The PDK used here is IHP SG13G2 with a modified .lib file: the timing, capacitance and power values were changed, while the .lef, .gds and wire RC files are unchanged. All results below are for the modified .lib, and differ from what the original PDK gives.

## config.mk

```make
export PLATFORM = ihp-sg13g2
export DESIGN_NAME = dance_ctrl
export DESIGN_NICKNAME = d
export VERILOG_FILES = /design/src/rtl/dance_pkg.sv /design/src/rtl/dance_debounce.sv /design/src/rtl/dance_ctrl.sv
export SDC_FILE = /design/constraint.sdc
export NUM_CORES = 1
export LEC_CHECK = 0
export BUFFER_PORTS_ARGS = -buffer_cell sg13g2_buf_2
export CAP_MARGIN = 20
export CORE_MARGIN = 24
export CORE_UTILIZATION = 25
export DETAILED_ROUTE_END_ITERATION = 10
export LIB_FILES = /design/modified/sg13g2_stdcell_typ_1p20V_25C.lib
export PLACE_DENSITY = 0.53
export SLEW_MARGIN = 20
export SYNTH_ARGS = -nofsm -noshare
export SYNTH_HDL_FRONTEND = slang
export SYNTH_HIERARCHICAL = 1
export SYNTH_SLANG_ARGS = --single-unit
```

## constraint.sdc

```tcl
create_clock -name Clock -period 1.9 [get_ports Clock]
set_input_delay 0.19 -clock Clock [delete_from_list [all_inputs] [get_ports Clock]]
set_output_delay 0.19 -clock Clock [all_outputs]
set_load 0.05 [all_outputs]
```

## src/rtl/dance_pkg.sv

```systemverilog
// Shared types and constants for the LED-chaser front-end control stage.
package dance_pkg;

    localparam int SPEED_W = 3;
    localparam logic [SPEED_W-1:0] SPEED_MAX = 3'd7;

    typedef enum logic [2:0] {
        MODE_IDLE   = 3'b000,
        MODE_R2L    = 3'b001,
        MODE_L2R    = 3'b010,
        MODE_BOUNCE = 3'b100
    } mode_e;

    // Lowest-numbered switch wins when several are on.
    function automatic mode_e decode_mode(input logic [2:0] sw);
        if (sw[0]) begin
            return MODE_R2L;
        end else if (sw[1]) begin
            return MODE_L2R;
        end else if (sw[2]) begin
            return MODE_BOUNCE;
        end else begin
            return MODE_IDLE;
        end
    endfunction

endpackage

```

## src/rtl/dance_debounce.sv

```systemverilog
// Two-flop synchroniser followed by a hold-time debouncer for one raw input.
module dance_debounce #(
    parameter int   DEB_CYCLES = 500000,
    parameter logic RST_VAL    = 1'b0
) (
    input  logic clk_i,
    input  logic rst_ni,
    input  logic raw_i,
    output logic level_o
);

    localparam int CW = (DEB_CYCLES > 1) ? $clog2(DEB_CYCLES) : 1;
    localparam logic [CW-1:0] CNT_LAST = CW'(DEB_CYCLES - 1);

    logic          sync1_q;
    logic          sync2_q;
    logic          level_q;
    logic [CW-1:0] cnt_q;

    // A new level is taken only after DEB_CYCLES consecutive disagreeing samples.
    always_ff @(posedge clk_i or negedge rst_ni) begin
        if (!rst_ni) begin
            sync1_q <= RST_VAL;
            sync2_q <= RST_VAL;
            level_q <= RST_VAL;
            cnt_q   <= '0;
        end else begin
            sync1_q <= raw_i;
            sync2_q <= sync1_q;
            if (sync2_q == level_q) begin
                cnt_q <= '0;
            end else if (cnt_q == CNT_LAST) begin
                level_q <= sync2_q;
                cnt_q   <= '0;
            end else begin
                cnt_q <= cnt_q + CW'(1);
            end
        end
    end

    assign level_o = level_q;

endmodule

```

## src/rtl/dance_ctrl.sv

```systemverilog
// LED-chaser front end: debounced mode/speed inputs, step strobe generator
// and mode-change pulse for the downstream chaser.
module dance_ctrl
    import dance_pkg::*;
#(
    parameter int DEB_CYCLES = 500000,
    parameter int BASE_DIV   = 131072,
    parameter int CNT_W      = 24
) (
    input  logic               Clock,
    input  logic               Resetn,
    input  logic [2:0]         SW,
    input  logic               KEY_up,
    input  logic               KEY_down,
    output logic [2:0]         mode,
    output logic               step,
    output logic               mode_change,
    output logic [SPEED_W-1:0] speed
);

    function automatic logic [SPEED_W-1:0] speed_sat(input logic [SPEED_W-1:0] spd,
                                                     input logic up, input logic dn);
        logic [SPEED_W-1:0] res;
        res = spd;
        if (up && !dn && (spd != SPEED_MAX)) begin
            res = spd + SPEED_W'(1);
        end else if (dn && !up && (spd != '0)) begin
            res = spd - SPEED_W'(1);
        end
        return res;
    endfunction

    function automatic logic [CNT_W-1:0] step_last(input logic [SPEED_W-1:0] spd);
        logic [31:0] period;
        period = 32'(BASE_DIV) << (SPEED_MAX - spd);
        return CNT_W'(period - 32'd1);
    endfunction

    logic [2:0] sw_acc;
    logic       key_up_acc;
    logic       key_dn_acc;

    for (genvar i = 0; i < 3; i++) begin : g_sw
        dance_debounce #(
            .DEB_CYCLES(DEB_CYCLES),
            .RST_VAL   (1'b0)
        ) u_deb (
            .clk_i  (Clock),
            .rst_ni (Resetn),
            .raw_i  (SW[i]),
            .level_o(sw_acc[i])
        );
    end

    dance_debounce #(
        .DEB_CYCLES(DEB_CYCLES),
        .RST_VAL   (1'b1)
    ) u_deb_up (
        .clk_i  (Clock),
        .rst_ni (Resetn),
        .raw_i  (KEY_up),
        .level_o(key_up_acc)
    );

    dance_debounce #(
        .DEB_CYCLES(DEB_CYCLES),
        .RST_VAL   (1'b1)
    ) u_deb_dn (
        .clk_i  (Clock),
        .rst_ni (Resetn),
        .raw_i  (KEY_down),
        .level_o(key_dn_acc)
    );

    mode_e              mode_q, mode_d;
    logic               mode_change_q;
    logic               step_q, step_d;
    logic [SPEED_W-1:0] speed_q, speed_d;
    logic               key_up_prev_q, key_dn_prev_q;
    logic [CNT_W-1:0]   cnt_q, cnt_d;
    logic               up_press, dn_press, restart;

    // Any mode or speed change restarts the period so the first step is a full period away.
    always_comb begin
        mode_d   = decode_mode(sw_acc);
        up_press = key_up_prev_q & ~key_up_acc;
        dn_press = key_dn_prev_q & ~key_dn_acc;
        speed_d  = speed_sat(speed_q, up_press, dn_press);
        restart  = (mode_d != mode_q) || (speed_d != speed_q);
        cnt_d    = '0;
        step_d   = 1'b0;
        if ((mode_d != MODE_IDLE) && !restart) begin
            if (cnt_q >= step_last(speed_d)) begin
                step_d = 1'b1;
            end else begin
                cnt_d = cnt_q + CNT_W'(1);
            end
        end
    end

    always_ff @(posedge Clock or negedge Resetn) begin
        if (!Resetn) begin
            mode_q        <= MODE_IDLE;
            mode_change_q <= 1'b0;
            step_q        <= 1'b0;
            speed_q       <= '0;
            key_up_prev_q <= 1'b1;
            key_dn_prev_q <= 1'b1;
            cnt_q         <= '0;
        end else begin
            mode_q        <= mode_d;
            mode_change_q <= (mode_d != mode_q);
            step_q        <= step_d;
            speed_q       <= speed_d;
            key_up_prev_q <= key_up_acc;
            key_dn_prev_q <= key_dn_acc;
            cnt_q         <= cnt_d;
        end
    end

    assign mode        = mode_q;
    assign step        = step_q;
    assign mode_change = mode_change_q;
    assign speed       = speed_q;

endmodule
```

## ihp-sg13g2_excerpts/config.mk

```make
# From ihp-sg13g2/config.mk (excerpt)
# A value set with ?= is a default, which the design's own settings replace.
export DONT_USE_CELLS += \
sg13g2_lgcp_1 \
sg13g2_sighold \
sg13g2_slgcp_1 \
sg13g2_dfrbp_2
export MIN_ROUTING_LAYER    ?= Metal2
export MAX_ROUTING_LAYER    ?= Metal5
```

## ihp-sg13g2_excerpts/tech.lef

```lef
# From ihp-sg13g2/lef/sg13g2_tech.lef (excerpt)
LAYER Metal1
  TYPE ROUTING ;
  DIRECTION HORIZONTAL ;
  PITCH 0.42 ;
  WIDTH 0.16 ;
END Metal1
LAYER Metal2
  TYPE ROUTING ;
  DIRECTION VERTICAL ;
  PITCH 0.48 ;
  WIDTH 0.20 ;
END Metal2
LAYER Metal3
  TYPE ROUTING ;
  DIRECTION HORIZONTAL ;
  PITCH 0.42 ;
  WIDTH 0.20 ;
END Metal3
LAYER Metal4
  TYPE ROUTING ;
  DIRECTION VERTICAL ;
  PITCH 0.48 ;
  WIDTH 0.20 ;
END Metal4
LAYER Metal5
  TYPE ROUTING ;
  DIRECTION HORIZONTAL ;
  PITCH 0.42 ;
  WIDTH 0.20 ;
END Metal5
# From ihp-sg13g2/lef/sg13g2_stdcell.lef (excerpt)
SITE CoreSite
  CLASS CORE ;
  SIZE 0.48 BY 3.78 ;
END CoreSite
```

## ihp-sg13g2_excerpts/setRC.tcl

```tcl
# From ihp-sg13g2/setRC.tcl (excerpt)
# Resistance in kohm and capacitance in pF, per um of wire. Final timing uses extracted values instead.
set_layer_rc -layer Metal2 -resistance 2.53519E-03 -capacitance 1.69121E-04
set_layer_rc -layer Metal3 -resistance 1.54329E-03 -capacitance 1.82832E-04
set_layer_rc -layer Metal4 -resistance 6.31424E-04 -capacitance 1.66454E-04
set_layer_rc -layer Metal5 -resistance 6.84051E-04 -capacitance 8.57431E-05
set_wire_rc -signal -resistance 2.07259E-03 -capacitance 1.73072E-04
set_wire_rc -clock -resistance 2.48603E-03 -capacitance 1.44812E-04
```

## ihp-sg13g2_excerpts/modified/cells.lib

```liberty
/* modified .lib: these are not the original PDK's values */
/* An excerpt, not the whole library; the values are the modified ones that the flow read. Cells:
   for some kinds of gate, the type with the most total area after synthesis of the first run. It
   also covers part of the worst setup path after layout of the first run. Delay tables are given
   for some arcs of that path, cut to the rows and columns near its slews and loads. Of an arc's
   conditions, only those that set its delay on the path are kept. Further tables are examples, with
   their first few index points only. Everything else is left out. */
/* /design/modified/sg13g2_stdcell_typ_1p20V_25C.lib (modified) */
library (sg13g2_stdcell_typ_1p20V_25C) {
  delay_model : table_lookup;
  capacitive_load_unit (1,pf);
  leakage_power_unit : "1pW";
  time_unit : "1ns";
  voltage_unit : "1V";
  nom_voltage : 1.2;
  power_lut_template (POWER_7x7ds1) {
    variable_1 : input_transition_time;
    variable_2 : total_output_net_capacitance;
  }
  lu_table_template (TIMING_DELAY_7x7ds1) {
    variable_1 : input_net_transition;
    variable_2 : total_output_net_capacitance;
  }
  power_lut_template (passive_POWER_7x1ds1) {
    variable_1 : input_transition_time;
  }
  cell (sg13g2_a221oi_1) {
    area : 14.5152;
    cell_leakage_power : 78.928;
    pin (Y) {
      direction : "output";
      function : "!((A1*A2)+(B1*B2)+C1)";
    }
    pin (A1) {
      direction : "input";
      capacitance : 0.00361919;
      rise_capacitance : 0.00358832;
      fall_capacitance : 0.00365006;
    }
    pin (A2) {
      direction : "input";
      capacitance : 0.00366301;
      rise_capacitance : 0.00372193;
      fall_capacitance : 0.00360411;
    }
    pin (B1) {
      direction : "input";
      capacitance : 0.00356793;
      rise_capacitance : 0.00355778;
      fall_capacitance : 0.00357808;
    }
    pin (B2) {
      direction : "input";
      capacitance : 0.00368512;
      rise_capacitance : 0.003764;
      fall_capacitance : 0.00360625;
    }
    pin (C1) {
      direction : "input";
      capacitance : 0.0034842;
      rise_capacitance : 0.00357871;
      fall_capacitance : 0.00338968;
    }
  }
  cell (sg13g2_a22oi_1) {
    area : 10.8486;
    pin (Y) {
      direction : "output";
      function : "!((A1*A2)+(B1*B2))";
      timing () {
        related_pin : "B2";
        timing_sense : negative_unate;
        timing_type : combinational;
        when : "(A1 * !A2)";
        cell_rise (TIMING_DELAY_7x7ds1) {
          index_1 ("0.0186, 0.0966, 0.174");
          index_2 ("0.001, 0.0234");
          values ( \
            "0.0493656, 0.183105", \
            "0.0774855, 0.21882", \
            "0.0953441, 0.252873" \
          );
        }
      }
    }
    pin (A1) {
      direction : "input";
      capacitance : 0.0037864;
      rise_capacitance : 0.0037583;
      fall_capacitance : 0.00381451;
    }
    pin (A2) {
      direction : "input";
      capacitance : 0.00377674;
      rise_capacitance : 0.00383941;
      fall_capacitance : 0.00371408;
    }
    pin (B1) {
      direction : "input";
      capacitance : 0.0037062;
      rise_capacitance : 0.00387356;
      fall_capacitance : 0.00353885;
    }
    pin (B2) {
      direction : "input";
      capacitance : 0.00367878;
      rise_capacitance : 0.00375612;
      fall_capacitance : 0.00360144;
    }
  }
  cell (sg13g2_and4_1) {
    area : 14.5152;
    cell_leakage_power : 62.2827;
    pin (X) {
      direction : "output";
      function : "(A*B*C*D)";
      timing () {
        related_pin : "A";
        timing_sense : positive_unate;
        timing_type : combinational;
        cell_rise (TIMING_DELAY_7x7ds1) {
          index_1 ("0.0186, 0.0966");
          index_2 ("0.001, 0.0234, 0.039");
          values ( \
            "0.0967155, 0.167152, 0.205885", \
            "0.122281, 0.193301, 0.231965" \
          );
        }
      }
    }
    pin (A) {
      direction : "input";
      capacitance : 0.00338877;
      rise_capacitance : 0.00336965;
      fall_capacitance : 0.00340789;
    }
    pin (B) {
      direction : "input";
      capacitance : 0.00356898;
      rise_capacitance : 0.00361827;
      fall_capacitance : 0.00351967;
    }
    pin (C) {
      direction : "input";
      capacitance : 0.0035624;
      rise_capacitance : 0.00362501;
      fall_capacitance : 0.0034998;
    }
    pin (D) {
      direction : "input";
      capacitance : 0.00357378;
      rise_capacitance : 0.00364989;
      fall_capacitance : 0.00349767;
    }
  }
  cell (sg13g2_buf_8) {
    area : 23.5872;
    cell_leakage_power : 249.368;
    pin (X) {
      direction : "output";
      function : "A";
      timing () {
        related_pin : "A";
        timing_sense : positive_unate;
        timing_type : combinational;
        cell_fall (TIMING_DELAY_7x7ds1) {
          index_1 ("0.0186, 0.0966, 0.174");
          index_2 ("0.001, 0.1872");
          values ( \
            "0.0775402, 0.158158", \
            "0.123244, 0.20535", \
            "0.153673, 0.23844" \
          );
        }
      }
    }
    pin (A) {
      direction : "input";
      capacitance : 0.0101076;
      rise_capacitance : 0.0102764;
      fall_capacitance : 0.00993881;
    }
  }
  cell (sg13g2_dfrbpq_1) {
    area : 48.9888;
    cell_leakage_power : 357.361;
    pin (Q) {
      direction : "output";
      function : "IQ";
      timing () {
        related_pin : "CLK";
        timing_sense : non_unate;
        timing_type : rising_edge;
        cell_rise (TIMING_DELAY_7x7ds1) {
          index_1 ("0.0186, 0.0966, 0.174");
          index_2 ("0.001, 0.0234");
          values ( \
            "0.17038, 0.241496", \
            "0.211332, 0.283075", \
            "0.239312, 0.310923" \
          );
        }
      }
    }
    pin (CLK) {
      direction : "input";
      capacitance : 0.00276968;
      rise_capacitance : 0.00296935;
      fall_capacitance : 0.00253673;
      internal_power () {
        rise_power (passive_POWER_7x1ds1) {
          index_1 ("0.0186, 0.0966");
          values ( \
            "0.012041, 0.0116199" \
          );
        }
      }
    }
    pin (D) {
      direction : "input";
      capacitance : 0.00141962;
      rise_capacitance : 0.00140953;
      fall_capacitance : 0.00142972;
    }
    pin (RESET_B) {
      direction : "input";
      capacitance : 0.00508666;
      rise_capacitance : 0.00509659;
      fall_capacitance : 0.00507838;
    }
    ff (IQ,IQN) {
      clear : "RESET_B'";
      clocked_on : "CLK";
      next_state : "D";
    }
  }
  cell (sg13g2_inv_1) {
    area : 5.4432;
    cell_leakage_power : 22.6812;
    pin (Y) {
      direction : "output";
      function : "!(A)";
    }
    pin (A) {
      direction : "input";
      capacitance : 0.00283878;
      rise_capacitance : 0.00289001;
      fall_capacitance : 0.00278755;
    }
  }
  cell (sg13g2_inv_4) {
    area : 10.8864;
    pin (Y) {
      direction : "output";
      function : "!(A)";
      timing () {
        related_pin : "A";
        timing_sense : negative_unate;
        timing_type : combinational;
        cell_fall (TIMING_DELAY_7x7ds1) {
          index_1 ("0.0186, 0.0966");
          index_2 ("0.001, 0.0936");
          values ( \
            "0.0203308, 0.0901429", \
            "0.0399754, 0.147096" \
          );
        }
      }
    }
    pin (A) {
      direction : "input";
      capacitance : 0.0111089;
      rise_capacitance : 0.0113081;
      fall_capacitance : 0.0109096;
    }
  }
  cell (sg13g2_mux2_1) {
    area : 18.144;
    cell_leakage_power : 165.047;
    pin (X) {
      direction : "output";
      function : "(!S*A0)+(S*A1)";
      timing () {
        related_pin : "A0";
        timing_sense : positive_unate;
        timing_type : combinational;
        cell_rise (TIMING_DELAY_7x7ds1) {
          index_1 ("0.0186, 0.0966, 0.174");
          index_2 ("0.001, 0.0234, 0.039");
          values ( \
            "0.0800954, 0.151691, 0.196694", \
            "0.1161, 0.188033, 0.233133", \
            "0.1406, 0.213439, 0.258684" \
          );
        }
      }
    }
    pin (A0) {
      direction : "input";
      capacitance : 0.00278055;
      rise_capacitance : 0.00282301;
      fall_capacitance : 0.00273808;
    }
    pin (A1) {
      direction : "input";
      capacitance : 0.00288461;
      rise_capacitance : 0.0029269;
      fall_capacitance : 0.00284232;
    }
    pin (S) {
      direction : "input";
      capacitance : 0.00505031;
      rise_capacitance : 0.00509659;
      fall_capacitance : 0.00500403;
    }
  }
  cell (sg13g2_nand4_1) {
    area : 10.8864;
    cell_leakage_power : 54.0274;
    pin (Y) {
      direction : "output";
      function : "!(A*B*C*D)";
      timing () {
        related_pin : "A";
        timing_sense : negative_unate;
        timing_type : combinational;
        cell_rise (TIMING_DELAY_7x7ds1) {
          index_1 ("0.0186, 0.0966");
          index_2 ("0.001, 0.0234");
          values ( \
            "0.0321602, 0.107088", \
            "0.0619799, 0.158118" \
          );
        }
      }
    }
    pin (A) {
      direction : "input";
      capacitance : 0.00315813;
      rise_capacitance : 0.00319272;
      fall_capacitance : 0.00312354;
    }
    pin (B) {
      direction : "input";
      capacitance : 0.00331137;
      rise_capacitance : 0.00341768;
      fall_capacitance : 0.00320506;
    }
    pin (C) {
      direction : "input";
      capacitance : 0.00333198;
      rise_capacitance : 0.00345226;
      fall_capacitance : 0.00321169;
    }
    pin (D) {
      direction : "input";
      capacitance : 0.00329927;
      rise_capacitance : 0.0034334;
      fall_capacitance : 0.00316516;
    }
  }
  cell (sg13g2_nor2_1) {
    area : 7.2576;
    cell_leakage_power : 31.5109;
    pin (Y) {
      direction : "output";
      function : "!(A+B)";
      timing () {
        related_pin : "A";
        timing_sense : negative_unate;
        timing_type : combinational;
        cell_rise (TIMING_DELAY_7x7ds1) {
          index_1 ("0.0186, 0.0966");
          index_2 ("0.001, 0.0234");
          values ( \
            "0.0599855, 0.247271", \
            "0.0938232, 0.291777" \
          );
        }
      }
      internal_power () {
        related_pin : "B";
        rise_power (POWER_7x7ds1) {
          index_1 ("0.0186, 0.0966");
          index_2 ("0.001, 0.0234");
          values ( \
            "0.00150292, 0.00178403", \
            "0.00144679, 0.0016136" \
          );
        }
      }
    }
    pin (A) {
      direction : "input";
      capacitance : 0.00410492;
      rise_capacitance : 0.00406644;
      fall_capacitance : 0.00414339;
    }
    pin (B) {
      direction : "input";
      capacitance : 0.00394073;
      rise_capacitance : 0.00404024;
      fall_capacitance : 0.00384121;
    }
  }
  cell (sg13g2_o21ai_1) {
    area : 9.072;
    cell_leakage_power : 65.8528;
    pin (Y) {
      direction : "output";
      function : "!((A1+A2)*B1)";
      timing () {
        related_pin : "A2";
        timing_sense : negative_unate;
        timing_type : combinational;
        cell_fall (TIMING_DELAY_7x7ds1) {
          index_1 ("0.0966, 0.174");
          index_2 ("0.001, 0.0234, 0.039");
          values ( \
            "0.0688222, 0.185615, 0.257133", \
            "0.0827984, 0.217417, 0.292325" \
          );
        }
      }
    }
    pin (A1) {
      direction : "input";
      capacitance : 0.00350641;
      rise_capacitance : 0.00360275;
      fall_capacitance : 0.00341008;
    }
    pin (A2) {
      direction : "input";
      capacitance : 0.00347422;
      rise_capacitance : 0.00366864;
      fall_capacitance : 0.00327981;
    }
    pin (B1) {
      direction : "input";
      capacitance : 0.00333802;
      rise_capacitance : 0.0034316;
      fall_capacitance : 0.00324443;
    }
  }
  cell (sg13g2_or3_1) {
    area : 12.7008;
    cell_leakage_power : 62.1807;
    pin (X) {
      direction : "output";
      function : "(A+B+C)";
      timing () {
        related_pin : "C";
        timing_sense : positive_unate;
        timing_type : combinational;
        cell_fall (TIMING_DELAY_7x7ds1) {
          index_1 ("0.0186, 0.0966, 0.174");
          index_2 ("0.001, 0.0234, 0.039");
          values ( \
            "0.111514, 0.185486, 0.22351", \
            "0.139892, 0.214509, 0.252233", \
            "0.162721, 0.238633, 0.276824" \
          );
        }
      }
    }
    pin (A) {
      direction : "input";
      capacitance : 0.00347627;
      rise_capacitance : 0.00349045;
      fall_capacitance : 0.0034621;
    }
    pin (B) {
      direction : "input";
      capacitance : 0.00338702;
      rise_capacitance : 0.00343627;
      fall_capacitance : 0.00333778;
    }
    pin (C) {
      direction : "input";
      capacitance : 0.00322013;
      rise_capacitance : 0.00334918;
      fall_capacitance : 0.00309109;
    }
  }
  cell (sg13g2_xnor2_1) {
    area : 14.5152;
    cell_leakage_power : 87.6452;
    pin (Y) {
      direction : "output";
      function : "!(A^B)";
      timing () {
        related_pin : "A";
        timing_sense : non_unate;
        timing_type : combinational;
        cell_rise (TIMING_DELAY_7x7ds1) {
          index_1 ("0.0186, 0.0966");
          index_2 ("0.001, 0.0234");
          values ( \
            "0.041885, 0.14354", \
            "0.0630921, 0.168309" \
          );
        }
      }
      internal_power () {
        related_pin : "B";
        rise_power (POWER_7x7ds1) {
          index_1 ("0.0186, 0.0966");
          index_2 ("0.001, 0.0234, 0.039");
          values ( \
            "0.0058069, 0.00578277, 0.00565102", \
            "0.00556075, 0.00567584, 0.00564787" \
          );
        }
      }
    }
    pin (A) {
      direction : "input";
      capacitance : 0.00601532;
      rise_capacitance : 0.00605083;
      fall_capacitance : 0.0059798;
    }
    pin (B) {
      direction : "input";
      capacitance : 0.00544449;
      rise_capacitance : 0.00546728;
      fall_capacitance : 0.0054217;
    }
  }
}
```

(results with the modified .lib)
Yosys cells after proc, flatten, opt, wreduce, memory -nomap -nowiden
Index checks and enable logic that the tools add are counted.
- add/subtract/negate cells: 10
- order comparisons: 1
- eq/ne operators: 13
- shift operators: 1
- mux-type cells: 19
- bitwise logic cells: 9
- reduce and logical (&&, ||, !) cells: 16
- operator list (kind ; count):
    2-to-1 mux 19 bit ; 10
    adder 19 x 1 -> 19 bit (second input constant) ; 5
    equality test 19 bit (second input constant) ; 5
    2-to-1 mux 24 bit ; 2
    adder 24 x 1 -> 24 bit (second input constant) ; 1
    greater-or-equal comparator 24 bit ; 1
    << shifter 18 x 3 -> 24 bit (first input constant) ; 1
    subtractor 24 x 1 -> 24 bit (second input constant) ; 1
    2-to-1 mux 3 bit ; 5
    AND reduction 2 bit ; 5
    NOT 1 bit ; 7
    != test 3 bit ; 2
    nonzero test 3 bit ; 2
    equality test 1 bit ; 5
    logical AND 1 bit ; 5
    adder 3 x 1 -> 3 bit (second input constant) ; 1
    zero test 1 bit ; 3
    != test 3 bit (second input constant) ; 1
    subtractor 3 x 1 -> 3 bit (second input constant) ; 1
    subtractor 3 bit (first input constant) ; 1
    AND 1 bit ; 2
    2-to-1 mux 1 bit ; 2
    logical OR 1 bit ; 1
- register bits after elaboration: 144
- bits of input ports: 7
- output and inout port bits: 8
- logic and storage cells: 96

Depth between registers and ports, before layout
Gate-level depths: netlist of the first run.
- word-level depth: 13
- depth in mapped cells: 12
- depth with buffers taken out: 9

By module
Netlist of the first run, hierarchy kept.
- by module, submodules not included (module ; times used ; cells each ; area each (um2) ; sequential area each (um2)):
    dance_debounce (g_sw[0].u_deb ...) ; 3 ; 107 ; 1948.7 ; 1077.8
    dance_debounce (u_deb_dn ...) ; 2 ; 108 ; 2006.7 ; 1077.8
    dance_ctrl ; 1 ; 219 ; 3626.8 ; 1665.6

Worst setup path after synthesis of the first run
No wires, ideal clock.
- path type: reg2reg
- from: reg u_deb_dn.level_q, in the netlist u_deb_dn/level_o
- to: reg cnt_q[18] (netlist name)
- setup time: 0.137 ns
- arrival: 1.792 ns
- required time: 1.763 ns
- slack: -0.029 ns
- stages on the path, launching flop included: 12
- buffers on the path: 2
- clock period less this slack: 1.929 ns
- path through: dfrbpq_1 > inv_1 > nor2_2 > nand3_1 > a221oi_1 > nor4_1 > a22oi_1 > o21ai_1 > or3_1 > buf_8 > buf_16 > nor2_2
- RTL lines (item ; line ; RTL):
    start, declared ; dance_debounce.sv:17 ; logic level_q;
    start signal, assigned ; dance_debounce.sv:33 ; level_q <= sync2_q;

Cells and area after synthesis of the first run, for the excerpt's cell types
- cells by type (library cell ; count ; area of all instances (um2)):
    dfrbpq_1 ; 144 ; 7054.4
    xnor2_1 ; 62 ; 899.9
    nor2_1 ; 99 ; 718.5
    nand4_1 ; 39 ; 424.6
    o21ai_1 ; 30 ; 272.2
    a221oi_1 ; 16 ; 232.2
    inv_1 ; 35 ; 190.5
    and4_1 ; 10 ; 145.2
    buf_8 ; 5 ; 117.9
    or3_1 ; 9 ; 114.3
    mux2_1 ; 5 ; 90.7
    a22oi_1 ; 4 ; 43.4
    other types (25) ; 298 ; 3182.5
    total ; 756 ; 13486.3

Cell delays on the worst setup path of the routed design of the first run
Extracted parasitics: loads include the wires, and delays are computed at the effective capacitance, not at the whole load.
- path type: reg2reg
- launch clock arrival: 0.5026 ns
- arcs (library cell ; pins ; edge in and out ; input wire delay (ns) ; input transition (ns) ; load (pF) ; cell delay (ns) ; output arrival (ns)):
    dfrbpq_1 ; CLK->Q ; rise->rise ; 0.0000 ; 0.0341 ; 0.0168 ; 0.2288 ; 0.7315
    inv_4 ; A->Y ; rise->fall ; 0.0002 ; 0.0833 ; 0.0350 ; 0.0733 ; 0.8050
    nor2_2 ; A->Y ; fall->rise ; 0.0004 ; 0.0541 ; 0.0196 ; 0.1546 ; 0.9600
    buf_1 ; A->X ; rise->rise ; 0.0003 ; 0.1494 ; 0.0202 ; 0.1899 ; 1.1502
    nor2_1 ; B->Y ; rise->fall ; 0.0002 ; 0.1121 ; 0.0053 ; 0.0872 ; 1.2375
    a221oi_1 ; B1->Y ; fall->rise ; 0.0000 ; 0.0570 ; 0.0048 ; 0.1440 ; 1.3816
    a22oi_1 ; B1->Y ; rise->fall ; 0.0000 ; 0.1305 ; 0.0047 ; 0.0914 ; 1.4730
    a22oi_1 ; B2->Y ; fall->rise ; 0.0000 ; 0.0767 ; 0.0106 ; 0.1301 ; 1.6032
    o21ai_1 ; A2->Y ; rise->fall ; 0.0001 ; 0.1285 ; 0.0084 ; 0.1155 ; 1.7188
    or3_1 ; C->X ; fall->fall ; 0.0001 ; 0.0757 ; 0.0104 ; 0.1634 ; 1.8823
    buf_8 ; A->X ; fall->fall ; 0.0000 ; 0.0546 ; 0.0723 ; 0.1294 ; 2.0117
    buf_16 ; A->X ; fall->fall ; 0.0013 ; 0.0518 ; 0.0671 ; 0.1112 ; 2.1243
    nor2_1 ; A->Y ; fall->rise ; 0.0013 ; 0.0352 ; 0.0024 ; 0.0788 ; 2.2044
- arrival: 2.2044 ns
- required time: 2.2630 ns
- slack: 0.0585 ns

(results with the modified .lib)
==> impl_metrics.ini, run 1 <==
[worst_hold_path]
holdCritPathClass = input pin to asynchronous set/reset pin

[global_route]
grt_pass1_wl_um = 35200
antenna_found_initial = 0
grt.overflow.total = 0
grt.total_usage = 0.0369
grt_pass1_vias = 5975
grt_max_degree = 17

[floorplan]
start_util = 0.256
die_height_um = 280
tap_cells = 0
die_x_um = 280
ioPinCount = 15
rows = 60
core-area_um2 = 52600
dieArea_um2 = 78500

[cells_and_area]
nNetsFinal = 905
area_growth_pct = 17.0
post-route-util = 0.300
fill_cells = 3470
drive_gt1_frac = 0.132
diodes = 0
final_cell_area_um2 = 15800

[cts]
cts_max_level = 5
cts_inserted_buffers = 49
path_clk_slew_ns = 0.03
root_buffer = buf_8
cts_tree = done
clock_latency_ns = 0.51
numClockSinks = 144
cts_buffer_depth = 3

[critical_path]
rr_worst_depth = 12
crit_fanout = 8
cp.arrival_ns = 2.20
rr_startpoint = u_deb_dn/level_o
r2r-end = cnt_q[1]
crit_slowest_cell = dfrbpq_1
critPathRequiredTime_ns = 2.26
endpoint_kind = register
cp-start-kind = register
crit_buf_inv = 4
r2r_slack_ns = 0.06
crit_family = buffers and inverters
critPathKind = register to register
crit_chain = inv_4 > nor2_2 > buf_1 > nor2_1 > a221oi_1 > a22oi_1 > a22oi_1 > o21ai_1 > or3_1 > buf_8 > buf_16 > nor2_1
cp_slowest_stage_delay_ns = 0.23
cp_num_cells = 12

[sta]
final.min_clock_period_ns = 1.84
finalHoldViolCount = 0
worst_pin_slew_ns = 0.465
fin_crit_sh = 0.969
finalSetupViolCount = 0
fin_setup_tns_ns = 0
max_slew_margin = 0.814
holdWs_ns = 0.163
fmax_mhz = 543
slew_viol_final = 0
finalClockSkew_ns = 0.0102
rsz0062_at_grt = true
drv_fanout = 1

[yosys]
yosysTopAreaCell = dfrbpq_1
syn-mean-instance-area_um2 = 17.8
synth_seq_area_share = 0.523
synth_area_leaders = dfrbpq_1 (52%), xnor2_1 (6.7%), nor2_1 (5.3%)
synth-seq-cells = 144
synthDistinctLibCells = 37
synth.cell_area_um2 = 13500
synth_top_area_frac = 0.523
syn-num-nets = 763
yosys_warnings = 8
synthCells = 756

[drt]
ant_nets = 0
wl_metal3_um = 9420
wirelength_metal2_um = 11300
via_per_inst = 6.19
routedWlPerCell_um = 23.0
drt-total-wl_um = 21000
drt-initial-drc-count = 260
drc_errors = 0
vias = 5643
dr.pass1.iters = 6
metal4_length_um = 272

[power_and_ir_drop]
ir_drop_mv = 9.07
switching_power_mw = 1.28
power_density_nw_per_um2 = 497
combinationalPowerShare = 0.013
clkPwrFrac = 0.409
intPower_mw = 6.56
pwr-share-seq = 0.577
finalPower_mw = 7.84
switching_share = 0.164
p_leak_nw = 1560

[outcome]
status = finished, violations left
violations = max-fanout violations

[placement]
post-dp-hpwl_um = 14600
gp_congestion = 0.438
place_area_um2 = 14000
io_buffers = 14

[job]
max_cap_viol_count = 0
[cell usage after synthesis]
master    count
a21o_1        5
a21oi_1      23
a221oi_1     16
a22oi_1       4
and2_1       12
and3_1        9
and4_1       10
and4_2        2
buf_1        14
buf_16        2
buf_2         7
buf_4         5
buf_8         5
dfrbpq_1    144
inv_1        35
inv_2         1
mux2_1        5
nand2_1      40
nand2b_1      5
nand3_1      35
nand3b_1      5
nand4_1      39
nor2_1       99
nor2_2       22
nor2b_1       8
nor3_1       21
nor3_2        1
nor4_1       27
nor4_2        3
o21ai_1      30
or2_1         4
or3_1         9
or3_2         6
or4_1         2
or4_2         3
xnor2_1      62
xor2_1       36
[metal layers]
layer	part of all wire	vias to the layer above	GRT usage
Metal5	0	-	0
Metal2	0.54	2545	0.0907
Metal1	-	3043	-
Metal3	0.45	55	0.0600
Metal4	0.013	0	0
[layout make-up]
type / count / area (µm²) / share of cell area
Timing Repair Buffer: 124 / 1100 / 0.0699
Clock buffer: 49 / 1500 / 0.0953
Sequential cell: 144 / 7060 / 0.447
Multi-Input combinational cell: 543 / 5830 / 0.369
Clock inverter: 16 / 87.1 / 0.00552
Inverter: 36 / 203 / 0.0129
[power by group through the flow]
stage | combinational [mW] | clock, mW | sequential (mW)
finish | 0.106 | 3.21 | 4.53
detailed placement | 0.103 | 0 | 4.57
global route | 0.121 | 3.42 | 4.53
CTS | 0.109 | 3.27 | 4.52
global placement | 0.103 | 0 | 4.57
floorplan | 0.0382 | 0 | 4.57
[worst max-delay path by stage]
stage / from / endpoint / slack, ns
after floorplan: speed[0] / cnt_q[8] / 0.008
after global placement: u_deb_up/level_o / cnt_q[5] / 0.02
after detailed placement: u_deb_up/level_o / cnt_q[1] / -0.02
after CTS: u_deb_dn/level_o / cnt_q[2] / 0.0001
after global routing: cnt_q[13] / cnt_q[10] / -0.11
final: u_deb_dn/level_o / cnt_q[1] / 0.06
[flip-flops by register name, indices dropped and copies added (netlist names)]
signal	count
cnt_q	24
u_deb_dn/cnt_q	19
g_sw.u_deb/cnt_q	57
u_deb_dn/sync2_q	1
mode	3
u_deb_up/level_o	1
key_up_prev_q	1
speed	3
step	1
g_sw.u_deb/sync2_q	3
u_deb_up/cnt_q	19
u_deb_dn/level_o	1
key_dn_prev_q	1
u_deb_up/sync1_q	1
g_sw.u_deb/level_o	3
g_sw.u_deb/sync1_q	3
mode_change	1
u_deb_up/sync2_q	1
u_deb_dn/sync1_q	1
[cell usage in the layout, fill, tap and decap left out, types with 26 or more instances in the layout]
| cell type | n |
|---|---|
| buf_8 | 36 |
| xor2_1 | 36 |
| nand4_1 | 39 |
| buf_1 | 96 |
| nor2_2 | 27 |
| xnor2_1 | 62 |
| inv_1 | 50 |
| nor4_1 | 26 |
| o21ai_1 | 30 |
| nand2_1 | 40 |
| dfrbpq_1 | 143 |
| nand3_1 | 35 |
| nor2_1 | 94 |
[cells by family (layout without fill, tap and decap cells)]
| group | after synthesis | count (layout) | share of synthesized area |
|---|---|---|---|
| AND/OR/NAND/NOR | 362 | 362 | 0.256 |
| flip-flops | 144 | 144 | 0.523 |
| XOR/XNOR | 98 | 98 | 0.105 |
| AO/OA/AOI/OAI | 78 | 78 | 0.0608 |
| buffers and inverters | 69 | 225 | 0.0478 |
| multiplexers | 5 | 5 | 0.00673 |
[worst reg2reg max path, stage by stage (launching register included)]
cell and delay [ns]:
dfrbpq_1 0.23, inv_4 0.07, nor2_2 0.15, buf_1 0.19
nor2_1 0.09, a221oi_1 0.14, a22oi_1 0.09, a22oi_1 0.13
o21ai_1 0.12, or3_1 0.16, buf_8 0.13, buf_16 0.11
nor2_1 0.08
[metrics by stage]
stage                     setup WS, ns  cells
after global routing            -0.107    912
after CTS                     0.000101    907
after global placement          0.0224    837
after floorplan                0.00760    756
after detailed placement       -0.0157    837
final                           0.0585    912
[timing repair]
action                                  4_1_cts  5_1_grt
hold buffers                                  5        0
pin swaps                                     0       23
setup buffers                                 0        5
resized for setup                             2        8
endpoints found under the hold margin         5        0
endpoints found under the setup margin       20       25
No activity file was read; power rests on OpenSTA's default activity.
==> run 2: changes to the inputs <==
--- a/config.mk
+++ b/config.mk
@@ -7,9 +7,11 @@
 export LEC_CHECK = 0
 export BUFFER_PORTS_ARGS = -buffer_cell sg13g2_buf_2
 export CAP_MARGIN = 20
+export CORE_ASPECT_RATIO = 1.4
 export CORE_MARGIN = 24
 export CORE_UTILIZATION = 25
 export DETAILED_ROUTE_END_ITERATION = 10
+export GPL_ROUTABILITY_DRIVEN = 1
 export LIB_FILES = /design/modified/sg13g2_stdcell_typ_1p20V_25C.lib
 export PLACE_DENSITY = 0.53
 export SLEW_MARGIN = 20
(results with the modified .lib)
==> run 2 against run 1 <==
The run still ends with max-fanout violations unresolved. Hold slack worse by 0.13 ns. Die area up 0.40%. First-iteration DRC count grew 12%. Non-clock buffer count grew 24. Count of clock-buffer cells in the layout did not move. Power decreased by 0.21%. Clock skew increased by 0.0066 ns. Critical path depth decreased by 1. Sequential share of layout area fell by 0.55 points. Combinational power about the same. Fmax fell by 3.0%.
==> impl_metrics.ini, run 2 (synthesis gave the netlist of run 1 again) <==
[critical_path]
rr_worst_depth = 11
cp-start-kind = register
cp.arrival_ns = 2.26
crit_chain = inv_1 > buf_2 > nor2_2 > nand4_1 > nand4_1 > a21oi_1 > a22oi_1 > o21ai_1 > or3_2 > buf_8 > nor2_2
r2r-end = cnt_q[19]
crit_buf_inv = 3
crit_family = simple AND/OR/NAND/NOR gates
crit_fanout = 8
critPathKind = register to register
endpoint_kind = register
crit_slowest_cell = or3_2
cp_slowest_stage_delay_ns = 0.26
r2r_slack_ns = 0.002
rr_startpoint = u_deb_up/level_o
critPathRequiredTime_ns = 2.26

[power_and_ir_drop]
ir_drop_mv = 10.4
intPower_mw = 6.56
pwr-share-seq = 0.578
power_density_nw_per_um2 = 490
combinationalPowerShare = 0.014
switching_share = 0.161
clkPwrFrac = 0.408
switching_power_mw = 1.26
p_leak_nw = 1580

[cts]
clock_latency_ns = 0.51
path_clk_slew_ns = 0.03
cts_buffer_depth = 3
cts_inserted_buffers = 49
numClockSinks = 144
root_buffer = buf_8
cts_max_level = 5
cts_tree = done

[floorplan]
dieArea_um2 = 78900
die_x_um = 244
rows = 72
start_util = 0.253
ioPinCount = 15
die_height_um = 323
tap_cells = 0
core-area_um2 = 53300

[cells_and_area]
fill_cells = 3534
top_register = g_sw.u_deb/cnt_q
diodes = 0
nNetsFinal = 929
top_regs = g_sw.u_deb/cnt_q (57), cnt_q (24)
final_common_cell = dfrbpq_1
final_cell_mix = dfrbpq_1 (143), buf_1 (104), nor2_1 (93)
drive_gt1_frac = 0.145
largest_reg_flops = 57
area_growth_pct = 18.5
final_cell_area_um2 = 16000

[sta]
holdWs_ns = 0.0309
finalClockSkew_ns = 0.0168
fmax_mhz = 527
slew_viol_final = 0
worst_pin_slew_ns = 0.480
drv_fanout = 1
rsz0062_at_grt = true
setup_ws_ns = 0.00221
max_slew_margin = 0.809
fin_crit_sh = 0.999
finalHoldViolCount = 0
final.min_clock_period_ns = 1.90
finalSetupViolCount = 0

[placement]
io_buffers = 14
place_ws_ns = -0.103
place_area_um2 = 14200
post-dp-hpwl_um = 15400
gp_congestion = 0.440

[drt]
via_per_inst = 6.09
metal4_length_um = 186
wl_metal3_um = 8080
routedWlPerCell_um = 22.9
ant_nets = 0
drt-total-wl_um = 21400
vias = 5702
drt-initial-drc-count = 290
wirelength_metal2_um = 13100
dr.pass1.iters = 4
drc_errors = 0

[outcome]
violations = max-fanout violations
status = finished, violations left

[global_route]
antenna_found_initial = 0
grt.total_usage = 0.0378
grt.overflow.total = 0
grt_max_degree = 17
grt_pass1_vias = 5872
grt_pass1_wl_um = 35800

[worst_hold_path]
holdCritPathClass = input pin to asynchronous set/reset pin

[job]
max_cap_viol_count = 0
run 2: layer usage:
metal,vias to the layer above,track usage,part of all wire
Metal5,-,0,0.00047
Metal4,3,0.000220,0.0087
Metal3,41,0.0518,0.38
Metal2,2547,0.105,0.61
Metal1,3111,-,-
run 2: power by group through the flow:
stage	logic [mW]	registers, mW	clock network [mW]
finish	0.109	4.53	3.19
global route	0.125	4.53	3.41
CTS	0.114	4.52	3.25
detailed placement	0.107	4.57	0
global placement	0.107	4.57	0
floorplan	0.0382	4.57	0
run 2: layout make-up:
cell class / count / area, µm² / share of cell area
multi-input cells: 543 / 5810 / 0.364
flip-flops and latches: 144 / 7060 / 0.442
repair buffers: 148 / 1320 / 0.0824
inverters: 36 / 200 / 0.0125
clock inverters: 16 / 87.1 / 0.00545
clock buffers: 49 / 1500 / 0.0941
run 2: repair_timing:
item	CTS	global route
pin swaps	5	25
hold endpoints to repair	5	0
hold buffers	5	0
endpoints found under the setup margin	24	25
setup buffers	6	3
gates resized for setup	2	9
run 2: metrics by stage:
stage                     power [mW]  TNS [ns]  cells   util
after floorplan                 4.61         0    756      -
after global placement          4.68     -2.15    858  0.266
after detailed placement        4.68     -2.10    858  0.266
after CTS                       7.89         0    933  0.299
after global routing            8.06     -3.94    936  0.300
final                           7.82         0    936  0.300
run 2: worst max-delay path by stage:
stage	start	endpoint	slack [ns]	cells after the start
final	u_deb_up/level_o	cnt_q[19]	0.002	11
after global placement	u_deb_up/level_o	cnt_q[8]	-0.10	11
after detailed placement	u_deb_up/level_o	cnt_q[8]	-0.10	11
after floorplan	speed[0]	cnt_q[8]	0.008	11
after CTS	cnt_q[15]	cnt_q[5]	0.004	10
after global routing	cnt_q[13]	cnt_q[0]	-0.19	10
==> run 3: changes to the inputs <==
--- a/config.mk
+++ b/config.mk
@@ -5,6 +5,7 @@
 export SDC_FILE = /design/constraint.sdc
 export NUM_CORES = 1
 export LEC_CHECK = 0
+export ABC_AREA = 1
 export BUFFER_PORTS_ARGS = -buffer_cell sg13g2_buf_2
 export CAP_MARGIN = 20
 export CORE_ASPECT_RATIO = 1.4
@@ -13,7 +14,7 @@
 export DETAILED_ROUTE_END_ITERATION = 10
 export GPL_ROUTABILITY_DRIVEN = 1
 export LIB_FILES = /design/modified/sg13g2_stdcell_typ_1p20V_25C.lib
-export PLACE_DENSITY = 0.53
+export PLACE_DENSITY_LB_ADDON = 0.05
 export SLEW_MARGIN = 20
 export SYNTH_ARGS = -nofsm -noshare
 export SYNTH_HDL_FRONTEND = slang
(results with the modified .lib)
==> run 3 against run 2 <==
The flow finishes with violations (max-fanout violations, negative setup slack). Count of clock-buffer cells in the layout did not move. Wire length is 5.4% lower. Clock skew fell by 0.011 ns. Critical path depth rose by 8. Via count down 16%. Die area decreased by 9.1%. Register-to-register slack lost 0.03 ns. Cell area decreased by 11%. Largest cell class unchanged.
==> impl_metrics.ini, run 3 <==
[cells_and_area]
final_common_cell = dfrbpq_1
nNetsFinal = 807
top_regs = g_sw.u_deb/cnt_q (57), cnt_q (24)
final_cell_mix = dfrbpq_1 (140), nor2_1 (99), inv_1 (80)
final_cell_area_um2 = 14300
area_growth_pct = 19.0
largest_reg_flops = 57
top_register = g_sw.u_deb/cnt_q
diodes = 0
post-route-util = 0.305
drive_gt1_frac = 0.186
fill_cells = 3107

[cts]
cts_buffer_depth = 3
cts_inserted_buffers = 49
root_buffer = buf_8
path_clk_slew_ns = 0.03
numClockSinks = 144
clock_latency_ns = 0.50
cts_max_level = 5
cts_tree = done

[floorplan]
start_util = 0.257
die_x_um = 233
die_height_um = 307
core-area_um2 = 46800
ioPinCount = 15
dieArea_um2 = 71700
tap_cells = 0
rows = 67

[sta]
fin_setup_tns_ns = -0.0969
fmax_mhz = 519
final.min_clock_period_ns = 1.93
slew_viol_final = 0
fin_crit_sh = 1.01
drv_fanout = 1
holdWs_ns = 0.214
rsz0062_at_grt = true
max_slew_margin = 0.874
finalHoldViolCount = 0
finalClockSkew_ns = 0.00562
finalSetupViolCount = 21
worst_pin_slew_ns = 0.315
setup_ws_ns = -0.0269

[yosys]
synth_top_cells_by_count = dfrbpq_1 (144), nor2_1 (101), inv_1 (66), o21ai_1 (62), nand2_1 (50)
synth_seq_area_share = 0.587
yosys_warnings = 8
synth.cell_area_um2 = 12000
synthCells = 678
yosysTopAreaCell = dfrbpq_1
synthDistinctLibCells = 29
synth_ff_type = dfrbpq_1
synth-seq-cells = 144
syn-num-nets = 685
syn-mean-instance-area_um2 = 17.7
synth_area_leaders = dfrbpq_1 (59%), nor2_1 (6.1%), o21ai_1 (4.7%)
synth.most_common_cell = dfrbpq_1
synth_top_area_frac = 0.587

[drt]
routedWlPerCell_um = 24.9
ant_nets = 0
drt-initial-drc-count = 152
metal4_length_um = 77
wirelength_metal2_um = 12200
dr.pass1.iters = 4
drc_errors = 0
vias = 4787
via_per_inst = 5.88
wl_metal3_um = 8020
drt-total-wl_um = 20300

[critical_path]
critPathKind = register to register
cp.arrival_ns = 2.29
rr_startpoint = u_deb_dn/level_o
crit_fanout = 7
r2r-end = step
r2r_slack_ns = -0.03
critPathRequiredTime_ns = 2.27
rr_worst_depth = 19
endpoint_kind = register
cp-start-kind = register

[worst_hold_path]
hold_start = g_sw[2].u_deb/sync1_q
hold-path-cell-count = 0
hold_end = g_sw[2].u_deb/sync2_q
holdCritPathClass = register to register

[placement]
post-dp-hpwl_um = 14500
place_area_um2 = 12500
gp_congestion = 0.459
io_buffers = 14

[global_route]
grt.total_usage = 0.0394
grt_max_degree = 17
antenna_found_initial = 0
grt_pass1_wl_um = 33100
grt_pass1_vias = 5185
grt.overflow.total = 0

[power_and_ir_drop]
p_leak_nw = 1380
finalPower_mw = 7.83
ir_drop_mv = 20.9
power_density_nw_per_um2 = 548

[job]
max_cap_viol_count = 0

[outcome]
status = finished, violations left
violations = max-fanout violations, negative setup slack
==> run 3: cell count changes in the layout (fill, tap and decap cells not counted), moves of 17 or more <==
cell	delta
and3_2	+22
buf_1	-53
and3_1	+19
inv_1	+30
nand4_1	-26
xor2_1	-22
and2_1	+20
nand3_1	-28
o21ai_1	+32
nand2_2	+17
nor2_2	-21
xnor2_1	-40
==> run 3: worst max path at each step <==
| stage | start | endpoint | slack (ns) | cells after the start |
|---|---|---|---|---|
| after floorplan | speed[0] | cnt_q[10] | 0.06 | 16 |
| after global placement | u_deb_dn/level_o | cnt_q[15] | 0.03 | 15 |
| after detailed placement | u_deb_dn/level_o | cnt_q[13] | -0.01 | 18 |
| after CTS | u_deb_dn/level_o | cnt_q[13] | -0.03 | 18 |
| after global routing | u_deb_dn/level_o | step | -0.16 | 19 |
| final | u_deb_dn/level_o | step | -0.03 | 19 |
==> run 3: layout make-up <==
cell class,count,area [µm²],area share
flip-flops and latches,144,7060,0.494
multi-input cells,450,4470,0.312
clock buffers,49,1500,0.105
repair buffers,81,751,0.0525
inverters,74,425,0.0297
clock inverters,16,87.1,0.00609
==> run 3: worst max-delay path, cell delays in order (launching register included) <==
cell and delay (ns):
dfrbpq_2 0.21, inv_2 0.04, inv_2 0.04, nand2_2 0.07, and3_1 0.09, nand2_2 0.07
nand2_2 0.06, o21ai_1 0.12, xnor2_1 0.18, nand2_2 0.11, inv_2 0.07, a21oi_2 0.04
a21oi_1 0.09, nand2_2 0.07, nand2_2 0.05, nand2_2 0.06, nand2_2 0.05, a21oi_2 0.16
buf_8 0.16, nor2b_1 0.07
==> run 3: cells by family (layout without fill, tap and decap cells) <==
kind of cell / Yosys count / after routing / share of synthesized area
AOI/OAI and AO/OA: 87 / 87 / 0.0675
and+or+nand+nor: 322 / 322 / 0.250
DFF: 144 / 144 / 0.587
muxes: 5 / 5 / 0.00755
xor gates and xnor gates: 36 / 36 / 0.0435
buffers and inverters: 84 / 220 / 0.0438
==> run 3: through the flow <==
| stage | instances | setup slack, ns |
|---|---|---|
| 6_report | 814 | -0.0269 |
| 3_5_place_dp | 739 | -0.00954 |
| 3_3_place_gp | 739 | 0.0268 |
| 4_1_cts | 809 | -0.0260 |
| 2_1_floorplan | 678 | 0.0551 |
| 5_1_grt | 814 | -0.163 |
==> run 3: routing by layer <==
metal,up-vias,global-route usage,part of all wire
Metal2,2122,0.106,0.60
Metal3,22,0.0573,0.40
Metal5,-,0,0
Metal4,0,0,0.0038
Metal1,2643,-,-
==> run 3: power breakdown <==
part           internal [mW]  switching, mW
sequential              4.49         0.0152
combinational         0.0266         0.0799
clock                   2.03           1.19
total                   6.55           1.29
==> run 3: repair_timing <==
item,in CTS,in global routing
pin swaps,0,5
hold endpoints to repair,5,0
setup buffers,0,5
setup endpoints to repair,25,38
gates resized for setup,0,16
cloned,0,0
hold buffers,5,0
